**config.mk**
```make
export PLATFORM = asap7
export DESIGN_NAME = mc_ctrl
export DESIGN_NICKNAME = d
export VERILOG_FILES = /design/src/rtl/mc_ctrl_pkg.sv /design/src/rtl/mc_ctrl_alu_dec.sv /design/src/rtl/mc_ctrl.sv
export SDC_FILE = /design/constraint.sdc
export NUM_CORES = 1
export LEC_CHECK = 0
export BUFFER_PORTS_ARGS = -buffer_cell BUFx3_ASAP7_75t_R
export CAP_MARGIN = 25
export CORE_MARGIN = 1
export CORE_UTILIZATION = 50
export CORNER = WC
export CTS_CLUSTER_DIAMETER = 30
export CTS_CLUSTER_SIZE = 16
export DETAILED_ROUTE_END_ITERATION = 6
export HOLD_SLACK_MARGIN = 15.0
export MAX_ROUTING_LAYER = M5
export PLACE_DENSITY = 0.78
export REMOVE_ABC_BUFFERS = 1
export SYNTH_ARGS = -nofsm -noshare
export SYNTH_HDL_FRONTEND = slang
export SYNTH_SLANG_ARGS = --single-unit
```
**constraint.sdc**
```tcl
# times in ps, capacitances in fF
create_clock -name clk -period 650 [get_ports clk]
set_clock_uncertainty 15 [all_clocks]
set_input_delay 130 -clock clk [delete_from_list [all_inputs] [get_ports clk]]
set_output_delay 130 -clock clk [all_outputs]
set_load 2 [all_outputs]
```
**src/rtl/mc_ctrl_pkg.sv**
```systemverilog
// Shared encodings for the multi-cycle MIPS control unit.
// Latency: n/a (types and constants only).
// Backpressure: n/a.
package mc_ctrl_pkg;

  typedef enum logic [3:0] {
    S_INIT   = 4'd0,
    S_FETCH  = 4'd1,
    S_DECODE = 4'd2,
    S_MEMADR = 4'd3,
    S_MEMRD  = 4'd4,
    S_MEMWB  = 4'd5,
    S_MEMWR  = 4'd6,
    S_EXE    = 4'd7,
    S_ALUWB  = 4'd8,
    S_BRANCH = 4'd9,
    S_JUMP   = 4'd10,
    S_JAL    = 4'd11,
    S_IEXE   = 4'd12,
    S_IWB    = 4'd13
  } state_e;

  // ALU operation codes
  localparam logic [2:0] ALU_ADD = 3'd0;
  localparam logic [2:0] ALU_SUB = 3'd1;
  localparam logic [2:0] ALU_AND = 3'd2;
  localparam logic [2:0] ALU_OR  = 3'd3;
  localparam logic [2:0] ALU_SLT = 3'd4;

  // Opcodes
  localparam logic [5:0] OP_RTYPE = 6'h00;
  localparam logic [5:0] OP_LW    = 6'h23;
  localparam logic [5:0] OP_SW    = 6'h2B;
  localparam logic [5:0] OP_BEQ   = 6'h04;
  localparam logic [5:0] OP_ADDI  = 6'h08;
  localparam logic [5:0] OP_ORI   = 6'h0D;
  localparam logic [5:0] OP_J     = 6'h02;
  localparam logic [5:0] OP_JAL   = 6'h03;

  // R-type funct codes
  localparam logic [5:0] FN_ADDU = 6'h21;
  localparam logic [5:0] FN_SUBU = 6'h23;
  localparam logic [5:0] FN_AND  = 6'h24;
  localparam logic [5:0] FN_OR   = 6'h25;
  localparam logic [5:0] FN_SLT  = 6'h2A;

  // Register-file write address select
  localparam logic [1:0] REGDST_RT = 2'b00;
  localparam logic [1:0] REGDST_RD = 2'b01;
  localparam logic [1:0] REGDST_RA = 2'b10;

  // Register-file write data select
  localparam logic [1:0] WDSEL_ALU = 2'b00;
  localparam logic [1:0] WDSEL_MDR = 2'b01;
  localparam logic [1:0] WDSEL_PC  = 2'b10;

  // ALU B operand select
  localparam logic [1:0] SRCB_B    = 2'b00;
  localparam logic [1:0] SRCB_FOUR = 2'b01;
  localparam logic [1:0] SRCB_EXT  = 2'b10;
  localparam logic [1:0] SRCB_BOFF = 2'b11;

  // Next-PC select
  localparam logic [1:0] PCSRC_ALU    = 2'b00;
  localparam logic [1:0] PCSRC_ALUOUT = 2'b01;
  localparam logic [1:0] PCSRC_JUMP   = 2'b10;

endpackage

```
**src/rtl/mc_ctrl_alu_dec.sv**
```systemverilog
// Maps an R-type funct field to the ALU operation and flags unsupported codes.
// Latency: purely combinational.
// Backpressure: none.
module mc_alu_dec
  import mc_ctrl_pkg::*;
(
  input  logic [5:0] funct,
  output logic [2:0] alu_op,
  output logic       legal
);

  // funct -> ALU operation lookup
  always_comb begin
    alu_op = ALU_ADD;
    legal  = 1'b1;
    case (funct)
      FN_ADDU: alu_op = ALU_ADD;
      FN_SUBU: alu_op = ALU_SUB;
      FN_AND:  alu_op = ALU_AND;
      FN_OR:   alu_op = ALU_OR;
      FN_SLT:  alu_op = ALU_SLT;
      default: legal  = 1'b0;
    endcase
  end

endmodule

```
**src/rtl/mc_ctrl.sv**
```systemverilog
// Multi-cycle MIPS control FSM: fetch/decode/execute/memory/writeback sequencing.
// Latency: 2..5 cycles per instruction; outputs decoded from state (Zero->PCWr in BRANCH only).
// Backpressure: none; advances one state per clock.
module mc_ctrl
  import mc_ctrl_pkg::*;
(
  input  logic       clk,
  input  logic       rst_n,
  input  logic [5:0] op,
  input  logic [5:0] funct,
  input  logic       Zero,
  output logic       PCWr,
  output logic       IRWr,
  output logic       RFWr,
  output logic       DMWr,
  output logic [1:0] RegDst,
  output logic [1:0] WDSel,
  output logic       ALUSrcA,
  output logic [1:0] ALUSrcB,
  output logic       EXTOp,
  output logic [2:0] ALUOp,
  output logic [1:0] PCSrc,
  output logic       instr_done,
  output logic       illegal
);

  state_e     state_q, state_d;
  // ALU op and extension mode captured in DECODE so later states do not
  // depend on the op/funct inputs combinationally.
  logic [2:0] alu_op_q, alu_op_d;
  logic       ext_sign_q, ext_sign_d;

  logic [2:0] fn_alu_op;
  logic       fn_legal;

  mc_alu_dec u_alu_dec (
    .funct  (funct),
    .alu_op (fn_alu_op),
    .legal  (fn_legal)
  );

  // State and decoded-operation registers
  always_ff @(posedge clk or negedge rst_n) begin
    if (!rst_n) begin
      state_q    <= S_INIT;
      alu_op_q   <= ALU_ADD;
      ext_sign_q <= 1'b0;
    end else begin
      state_q    <= state_d;
      alu_op_q   <= alu_op_d;
      ext_sign_q <= ext_sign_d;
    end
  end

  // Next-state and per-state control outputs
  always_comb begin
    state_d    = state_q;
    alu_op_d   = alu_op_q;
    ext_sign_d = ext_sign_q;
    PCWr       = 1'b0;
    IRWr       = 1'b0;
    RFWr       = 1'b0;
    DMWr       = 1'b0;
    RegDst     = REGDST_RT;
    WDSel      = WDSEL_ALU;
    ALUSrcA    = 1'b0;
    ALUSrcB    = SRCB_B;
    EXTOp      = 1'b0;
    ALUOp      = ALU_ADD;
    PCSrc      = PCSRC_ALU;
    instr_done = 1'b0;
    illegal    = 1'b0;

    case (state_q)
      S_INIT: state_d = S_FETCH;

      S_FETCH: begin
        IRWr    = 1'b1;
        PCWr    = 1'b1;
        ALUSrcB = SRCB_FOUR;
        state_d = S_DECODE;
      end

      S_DECODE: begin
        // ALUOut <= PC+4 + (sext(imm)<<2), the branch target
        ALUSrcB    = SRCB_BOFF;
        EXTOp      = 1'b1;
        alu_op_d   = fn_alu_op;
        ext_sign_d = 1'b1;
        case (op)
          OP_LW, OP_SW: state_d = S_MEMADR;
          OP_RTYPE: begin
            if (fn_legal) begin
              state_d = S_EXE;
            end else begin
              illegal    = 1'b1;
              instr_done = 1'b1;
              state_d    = S_FETCH;
            end
          end
          OP_BEQ:  state_d = S_BRANCH;
          OP_ADDI: begin
            alu_op_d = ALU_ADD;
            state_d  = S_IEXE;
          end
          OP_ORI: begin
            alu_op_d   = ALU_OR;
            ext_sign_d = 1'b0;
            state_d    = S_IEXE;
          end
          OP_J:    state_d = S_JUMP;
          OP_JAL:  state_d = S_JAL;
          default: begin
            illegal    = 1'b1;
            instr_done = 1'b1;
            state_d    = S_FETCH;
          end
        endcase
      end

      S_MEMADR: begin
        ALUSrcA = 1'b1;
        ALUSrcB = SRCB_EXT;
        EXTOp   = 1'b1;
        state_d = (op == OP_LW) ? S_MEMRD : S_MEMWR;
      end

      S_MEMRD: state_d = S_MEMWB;

      S_MEMWB: begin
        RFWr       = 1'b1;
        RegDst     = REGDST_RT;
        WDSel      = WDSEL_MDR;
        instr_done = 1'b1;
        state_d    = S_FETCH;
      end

      S_MEMWR: begin
        DMWr       = 1'b1;
        instr_done = 1'b1;
        state_d    = S_FETCH;
      end

      S_EXE: begin
        ALUSrcA = 1'b1;
        ALUSrcB = SRCB_B;
        ALUOp   = alu_op_q;
        state_d = S_ALUWB;
      end

      S_ALUWB: begin
        RFWr       = 1'b1;
        RegDst     = REGDST_RD;
        WDSel      = WDSEL_ALU;
        instr_done = 1'b1;
        state_d    = S_FETCH;
      end

      S_BRANCH: begin
        ALUSrcA    = 1'b1;
        ALUSrcB    = SRCB_B;
        ALUOp      = ALU_SUB;
        PCSrc      = PCSRC_ALUOUT;
        PCWr       = Zero;
        instr_done = 1'b1;
        state_d    = S_FETCH;
      end

      S_JUMP: begin
        PCWr       = 1'b1;
        PCSrc      = PCSRC_JUMP;
        instr_done = 1'b1;
        state_d    = S_FETCH;
      end

      S_JAL: begin
        // PC still holds PC+4 here, so RF captures the link value on the
        // same edge that loads the jump target.
        PCWr       = 1'b1;
        PCSrc      = PCSRC_JUMP;
        RFWr       = 1'b1;
        RegDst     = REGDST_RA;
        WDSel      = WDSEL_PC;
        instr_done = 1'b1;
        state_d    = S_FETCH;
      end

      S_IEXE: begin
        ALUSrcA = 1'b1;
        ALUSrcB = SRCB_EXT;
        EXTOp   = ext_sign_q;
        ALUOp   = alu_op_q;
        state_d = S_IWB;
      end

      S_IWB: begin
        RFWr       = 1'b1;
        RegDst     = REGDST_RT;
        WDSel      = WDSEL_ALU;
        instr_done = 1'b1;
        state_d    = S_FETCH;
      end

      default: state_d = S_FETCH;
    endcase
  end

endmodule
```
==> reports/results.ini, run 1 <==
[critical_path]
critPathMaxStageDelay_ps=123
critPathCaptureType=output pin
worst_setup_path_start_kind=flop
crit_buf_inv=2
crit_arrival_ps=439
critical_path.slowest_cell=DFFASRHQNx1
path_delay_family=flip-flops
crit_chain=INVx1 > AND2x2 > AND3x1 > AOI21x1 > OAI21x1 > BUFx3
crit_type=reg2out
cp_max_fo=8
worstPathRequired_ps=505

[clock_network]
cts_buffers=3
max-clock-path-buffers=2
cts_tree=built
clkSinkCount=8
clk_latency_ps=55
cts_resized=0
ctsHoldBuffers=0
clock-root-buffer=BUFx2
clk_pin_slew_ps=24
htree_num_levels=1
postCtsSetupBuffers=0

[sta]
setup_viol=0
period_share=0.8985
timing.setup.tns_ps=0
max_freq_ghz=1.712
finalHoldViolCount=0
slew_viol_final=0
fin_crit_ps=584.0
rsz0062_at_grt=false
worst_pin_slew_ps=113.5
slew_headroom=0.6454

[finish]
final_common_cell=BUFx3
diodes=0
mostFrequentLayoutCells=BUFx3 (33), INVx1 (17), NOR2x1 (11)
drive_gt1_frac=0.3709
nNetsFinal=168
stdcell_area_um2=16.69
syn_to_final_growth_pct=30.71

[logic_synthesis]
synth_seq_cells=8
yosys_warnings=1
synthDistinctLibCells=30
ys_seq_area_frac=0.2374
netlist_area_um2=12.77
synthArstFlopShare=1.000
netlist_instances=114
syn-mean-instance-area_um2=0.1120
synthFlopType=DFFASRHQNx1

[global_route]
grt_util_m4=0.01252
grt_util_all_layers=0.08980
groute.layer.m3.usage=0.1505
grt_pass1_vias=1127
m2_usage=0.1343
grt_max_degree=10
top_usage_layer=M3
grt_pass1_wl_um=452
grt_overflow=0

[detailed_routing]
vias_per_cell=5.984
via_count=1119
ant_nets=0
wire_per_inst_um=1.476
drc_errors=0
first_pass_iters=3
wl_um=276
drtIter0Drc=12

[hold_path]
min_path_type=in2async

[status]
status=complete, no violations

[power_and_ir_drop]
powerDensity_mw_per_mm2=6159
finalPower_uw=102.8
worst_ir_drop_vdd_v=0.002501
leakagePower_uw=0.2055

[die]
initial_core_util=0.5233
num_rows=18
dieArea_um2=49.76
io-pin-count=34
die_w_um=7.054
fp.coreArea_um2=24.41
chipHeight_um=7.054

[placement]
dp_hpwl_um=239.1
place.gp.congestion=0.5130
port_buffers=33
place_area_um2=16.48

[flow_run]
maxCapViolations=0

[flip-flops by register name, summed over array words and instances (netlist names)]
| signal | flops |
|---|---|
| ext_sign_q | 1 |
| alu_op_q | 3 |
| state_q | 4 |
[cell usage after synthesis (2+ instances only)]
| cell type | instances | area share |
|---|---|---|
| INVx1 | 17 | 0.058 |
| NOR2x1 | 11 | 0.075 |
| OR3x1 | 10 | 0.068 |
| AND3x1 | 9 | 0.062 |
| AND2x2 | 8 | 0.055 |
| DFFASRHQNx1 | 8 | 0.24 |
| AO21x1 | 6 | 0.041 |
| BUFx2 | 4 | 0.023 |
| NAND2x1 | 4 | 0.027 |
| OAI21x1 | 4 | 0.037 |
| OR4x1 | 4 | 0.032 |
| AND5x1 | 3 | 0.027 |
| OA21x2 | 3 | 0.024 |
| AO32x1 | 2 | 0.018 |
| AOI21x1 | 2 | 0.018 |
| AOI22x1 | 2 | 0.023 |
| BUFx3 | 2 | 0.014 |
| NOR3x1 | 2 | 0.025 |
| OA211x2 | 2 | 0.018 |
[power breakdown]
part / total (uW) / switching (uW) / internal, uW
clock network: 7.34 / 3.68 / 3.66
registers: 24.2 / 6.09 / 18.1
logic: 71.2 / 34.3 / 36.7
total: 103 / 44.1 / 58.5
[per-stage QoR]
stage | setup slack, ps | hold slack [ps] | instances | util
floorplan | 159.6 | 68.61 | 114 | -
global placement | 107.7 | 72.68 | 184 | 0.6750
detailed placement | 102.7 | 71.92 | 184 | 0.6750
CTS | 67.85 | 51.89 | 187 | 0.6840
global route | 52.31 | 50.23 | 187 | 0.6840
finish | 65.99 | 51.29 | 187 | 0.6840
[logic make-up after synthesis]
logic type / synth area share
simple gates: 0.3961
compound gates: 0.2317
buf+inv: 0.1062
flops: 0.2374
xor+xnor: 0.02511
other cells: 0.003425
[layer usage]
metal  up-vias  wire length, um  part of all wire
M1         466                -                 -
M2         575               95              0.34
M3          62              142              0.51
M4          16               21             0.076
M5           0               16             0.058
M6           0                0                 0
M7           -                0                 0
[worst paths after layout]
check                                  from     endpoint  slack (ps)  cells after the start
worst min-delay path                  rst_n  alu_op_q[2]          51                      1
min in group clk                alu_op_q[1]  alu_op_q[1]          71                      1
worst max-delay path             state_q[3]     ALUOp[0]          66                      6
worst max register to register   state_q[0]   state_q[1]         223                      5
worst min register to register  alu_op_q[1]  alu_op_q[1]          71                      1
max in group asynchronous             rst_n   state_q[0]         552                      1
[area by class of cell]
type | instances | area (um2)
Clock buffer | 3 | 0.2187
Fill cell | 155 | 7.713
Inverter | 17 | 0.7436
Multi-Input combinational cell | 81 | 8.340
Sequential cell | 8 | 3.033
Tap cell | 36 | 1.050
Tie cell | 8 | 0.3499
Timing Repair Buffer | 34 | 2.960
(Power assumes the default switching activity.)
==> inputs of run 2 (changes only) <==
--- a/config.mk
+++ b/config.mk
@@ -7,6 +7,7 @@
 export LEC_CHECK = 0
 export BUFFER_PORTS_ARGS = -buffer_cell BUFx3_ASAP7_75t_R
 export CAP_MARGIN = 25
+export CORE_ASPECT_RATIO = 1.2
 export CORE_MARGIN = 1
 export CORE_UTILIZATION = 50
 export CORNER = WC
==> run 2 against run 1 <==
Setup slack lost 1.4 ps. Combinational power barely moved. Non-clock buffer count unchanged. Critical path type unchanged. Register-to-register slack gained 9 ps. Die area up 0.15%. Final cell count is 2.1% higher. Via count rose by 1.7%. Critical path depth stayed put. Clock power decreased by 2%. First-iteration DRC count grew to 3.1 times the previous value.
==> reports/results.ini, run 2 (synthesis results as in run 1) <==
[critical_path]
crit_buf_inv=2
critPathCaptureType=output pin
worst_setup_path_start_kind=flop
crit_type=reg2out
crit_chain=INVx1 > AND2x2 > AND3x1 > AOI21x1 > OAI21x1 > BUFx3
crit_arrival_ps=440
cp_max_fo=8
path_delay_family=flip-flops
critPathMaxStageDelay_ps=125
critical_path.slowest_cell=DFFASRHQNx1
worstPathRequired_ps=505

[sta]
slew_viol_final=0
fin_crit_ps=585.4
period_share=0.9006
timing.setup.tns_ps=0
whs_ps=51.56
finalHoldViolCount=0
max_freq_ghz=1.708
worst_pin_slew_ps=113.8
slew_headroom=0.6445
setup_viol=0
rsz0062_at_grt=false

[finish]
instances_no_fill=191
diodes=0
largest_register_ffs=4
stdcell_area_um2=16.81
syn_to_final_growth_pct=31.62
mostFrequentLayoutCells=BUFx3 (33), INVx1 (17), NOR2x1 (11)
largestRegisters=state_q (4), alu_op_q (3), ext_sign_q (1)
regMostFlops=state_q
drive_gt1_frac=0.3709
final_common_cell=BUFx3
multiInputGateArea_um2=8.340
n_fill_cell=159
nNetsFinal=168
seq_area_um2=3.033

[clock_network]
clock-root-buffer=BUFx2
cts_resized=0
ctsHoldBuffers=0
clk_pin_slew_ps=23
clkSinkCount=8
cts_tree=built
clk_latency_ps=54
max-clock-path-buffers=2
htree_num_levels=1
cts_buffers=3
postCtsSetupBuffers=0

[power_and_ir_drop]
powerDensity_mw_per_mm2=6117
switching_power_uw=44.14
p_int_uw=58.49
swShare=0.4293
finalPower_uw=102.8
p_clk_frac=0.070
leakagePower_uw=0.2055
power_frac_seq=0.235
worst_ir_drop_vdd_v=0.003094
combPwrFrac=0.695

[die]
die_w_um=6.613
initial_core_util=0.5214
io-pin-count=34
chipHeight_um=7.536
fp.coreArea_um2=24.49
dieArea_um2=49.84
num_rows=20

[global_route]
grt_util_all_layers=0.08967
grt_max_degree=10
grt_overflow=0
grt_pass1_wl_um=453
grt_pass1_vias=1107

[detailed_routing]
via_count=1138
wl_m3_um=154
route.layer.m2.wl_um=87
vias_per_cell=5.958
first_pass_iters=3
drtIter0Drc=37
wl_um=272
wl_m4_um=19
drc_errors=0
ant_nets=0
wire_per_inst_um=1.424

[placement]
dp_cells=188
dp_hpwl_um=241.2
place_area_um2=16.59
port_buffers=33
place.gp.congestion=0.5338

[hold_path]
min_path_type=in2async

[flow_run]
maxCapViolations=0

[status]
status=complete, no violations

run 2: worst register-to-register path, stage by stage (launching register included):
cell and delay (ps):
DFFASRHQNx1 128, AND2x2 52, AND3x1 73, AND5x1 73, AO21x1 25, OR3x1 25
run 2: final timing paths:
check / startpoint / endpoint / slack (ps) / cells after the start
min in group clk: alu_op_q[0] / alu_op_q[0] / 77 / 1
worst max-delay path: state_q[3] / ALUOp[0] / 65 / 6
worst min register to register: alu_op_q[0] / alu_op_q[0] / 77 / 1
worst max register to register: state_q[0] / state_q[1] / 232 / 5
max in group asynchronous: rst_n / alu_op_q[1] / 553 / 1
worst min-delay path: rst_n / alu_op_q[2] / 52 / 1
run 2: cell type report:
type	count	area share
multi-input combinational	81	0.4961
sequential	8	0.1804
timing repair buffer	34	0.1761
tap	40	0.06938
inverter	17	0.04423
tie	8	0.02082
clock buffer	3	0.01301
run 2: power groups by stage:
| stage | clock, uW | combinational (uW) | sequential [uW] |
|---|---|---|---|
| floorplan | 0 | 47.7 | 24.9 |
| global placement | 0 | 70.5 | 24.2 |
| detailed placement | 0 | 71.3 | 24.4 |
| CTS | 7.12 | 71.5 | 24.1 |
| global route | 7.61 | 74.4 | 24.6 |
| finish | 7.21 | 71.4 | 24.2 |
run 2: stage by stage:
stage	util	setup slack, ps
final	0.6863	64.59
after floorplan	-	159.6
after CTS	0.6863	68.82
after detailed placement	0.6774	104.3
after global routing	0.6863	51.05
after global placement	0.6774	108.5
run 2: per-layer routing:
metal	part of all wire	vias up	global-route usage
M1	-	466	-
M2	0.32	603	0.1300
M3	0.57	54	0.1610
M4	0.070	15	0.01642
M5	0.037	0	0.02178
M6	0	0	-
M7	0	-	-
==> inputs of run 3 (changes only) <==
--- a/config.mk
+++ b/config.mk
@@ -5,6 +5,7 @@
 export SDC_FILE = /design/constraint.sdc
 export NUM_CORES = 1
 export LEC_CHECK = 0
+export ABC_AREA = 1
 export BUFFER_PORTS_ARGS = -buffer_cell BUFx3_ASAP7_75t_R
 export CAP_MARGIN = 25
 export CORE_ASPECT_RATIO = 1.2
@@ -16,7 +17,7 @@
 export DETAILED_ROUTE_END_ITERATION = 6
 export HOLD_SLACK_MARGIN = 15.0
 export MAX_ROUTING_LAYER = M5
-export PLACE_DENSITY = 0.78
+export PLACE_DENSITY = 0.77
 export REMOVE_ABC_BUFFERS = 1
 export SYNTH_ARGS = -nofsm -noshare
 export SYNTH_HDL_FRONTEND = slang
==> run 3 against run 2 <==
Total power is 2.5% lower. Register-to-register slack better by 24 ps. Combinational power decreased by 3.8%. Synthesized area increased by 10%. Critical path type unchanged.
==> reports/results.ini, run 3 <==
[critical_path]
worstPathRequired_ps=505
worst_setup_path_start_kind=flop
crit_path_start=state_q[3]
rr_worst_depth=7
r2r_start=state_q[3]
crit_type=reg2out
crit_path_end=illegal
r2r_slack_ps=256
r2r_end=alu_op_q[1]
cp_max_fo=9
crit_arrival_ps=441
critPathCaptureType=output pin

[sta]
max_freq_ghz=1.706
period_share=0.9019
setup_slack_ps=63.74
rsz0062_at_grt=false
finalHoldViolCount=0
worst_pin_slew_ps=119.7
fin_crit_ps=586.3
slew_viol_final=0
slew_headroom=0.6258
timing.setup.tns_ps=0
setup_viol=0

[finish]
regMostFlops=state_q
drive_gt1_frac=0.3631
largest_register_ffs=4
syn_to_final_growth_pct=31.85
final_common_cell=BUFx3
largestRegisters=state_q (4), alu_op_q (3), ext_sign_q (1)
nNetsFinal=185
n_fill_cell=185
mostFrequentLayoutCells=BUFx3 (33), INVx1 (19), NAND2x1 (18)
diodes=0
final_util=0.6800

[global_route]
grt_pass1_vias=1171
grt_pass1_wl_um=443
grt_overflow=0
grt_max_degree=10
grt_util_all_layers=0.08510

[placement]
dp_slack_ps=112.1
port_buffers=33
dp_hpwl_um=235.7
place.gp.congestion=0.5088

[logic_synthesis]
synth_top_area_cell=DFFASRHQNx1
synth_top_cell_area_share=0.2158
synth_most_common_cell=INVx1
ys_seq_area_frac=0.2158
synth_seq_cells=8
synthDistinctLibCells=26
yosys_warnings=1
synthFlopType=DFFASRHQNx1
synth.top_cells.by_count=INVx1 (19), NAND2x1 (18), NOR2x1 (17)
netlist_instances=127
syn-mean-instance-area_um2=0.1107
netlist_area_um2=14.06
synth.area.top_cells=DFFASRHQNx1 (22%), NAND2x1 (11%), NOR2x1 (11%), INVx1 (5.9%), OAI21x1 (5.8%)
synthArstFlopShare=1.000

[detailed_routing]
route.layer.m2.wl_um=78
vias_per_cell=5.157
wl_m4_um=15
ant_nets=0
wl_m3_um=141
drtIter0Drc=13
wire_per_inst_um=1.171
drc_errors=0
wl_um=246
first_pass_iters=2
via_count=1083

[clock_network]
clkSinkCount=8
cts_resized=0
max-clock-path-buffers=2
ctsHoldBuffers=0
postCtsSetupBuffers=0
cts_buffers=3
clk_latency_ps=54
clock-root-buffer=BUFx2
clk_pin_slew_ps=22
htree_num_levels=1
cts_tree=built

[status]
status=complete, no violations

[die]
num_rows=21
fp.coreArea_um2=27.25
die_w_um=6.839
io-pin-count=34
initial_core_util=0.5158
dieArea_um2=53.39
chipHeight_um=7.807

[power_and_ir_drop]
power_frac_seq=0.245
swShare=0.4656
powerDensity_mw_per_mm2=5412
worst_ir_drop_vdd_v=0.002834
combPwrFrac=0.684
switching_power_uw=46.70
p_clk_frac=0.070
leakagePower_uw=0.2247
p_int_uw=53.37

[flow_run]
maxCapViolations=0

[hold_path]
min_path_type=in2async

run 3: cells by family after synthesis:
| group | after synthesis | synth area share |
|---|---|---|
| AO/OA/AOI/OAI | 24 | 0.1888 |
| buffers and inverters | 27 | 0.09959 |
| flip-flops | 8 | 0.2158 |
| other | 1 | 0.003112 |
| AND/OR/NAND/NOR | 67 | 0.4927 |
run 3: worst min path at each step:
stage,cells after the start,slack (ps),end,startpoint
2_1_floorplan,1,65,alu_op_q[0],alu_op_q[0]
3_3_place_gp,1,69,alu_op_q[0],alu_op_q[0]
3_5_place_dp,1,70,alu_op_q[0],alu_op_q[0]
4_1_cts,1,51,alu_op_q[2],rst_n
5_1_grt,1,51,alu_op_q[2],rst_n
6_report,1,53,alu_op_q[2],rst_n
run 3: metal layers:
metal,vias up,share of wire,global-route usage
M7,-,0,-
M4,18,0.061,0.01408
M6,0,0,-
M2,545,0.32,0.1068
M5,0,0.045,0.03092
M3,48,0.57,0.1595
M1,472,-,-
run 3: area by class of cell:
type / instances / area, um2 / area share
multi-input cells: 91 / 9.579 / 0.5169
repair buffers: 33 / 2.887 / 0.1558
clock buffers: 3 / 0.2187 / 0.01180
inverters: 25 / 1.239 / 0.06688
well taps: 42 / 1.225 / 0.06609
tie cells: 8 / 0.3499 / 0.01888
flip-flops and latches: 8 / 3.033 / 0.1637
run 3: per-stage QoR:
stage	cells	power (uW)	instance area, um2	hold slack [ps]
3_3_place_gp	207	93.22	18.31	69.48
2_1_floorplan	132	73.56	14.20	65.09
3_5_place_dp	207	94.12	18.31	69.72
5_1_grt	210	105.0	18.53	51.33
6_report	210	100.3	18.53	52.82
4_1_cts	210	101.4	18.53	51.49
run 3: power groups by stage:
stage	combinational, uW	sequential (uW)	clock, uW
4_1_cts	69.4	24.7	7.27
6_report	68.7	24.6	7.06
2_1_floorplan	49.4	24.1	0
5_1_grt	72.4	25.1	7.53
3_5_place_dp	69.3	24.8	0
3_3_place_gp	68.4	24.8	0
run 3: worst max-delay path: stages (launching register included):
cell and delay [ps]:
DFFASRHQNx1 129, NAND2x2 30, INVx2 20, NAND2x2 32
NOR2x2 52, AND2x4 50, NAND2x2 20, NOR2x1 16
BUFx3 35
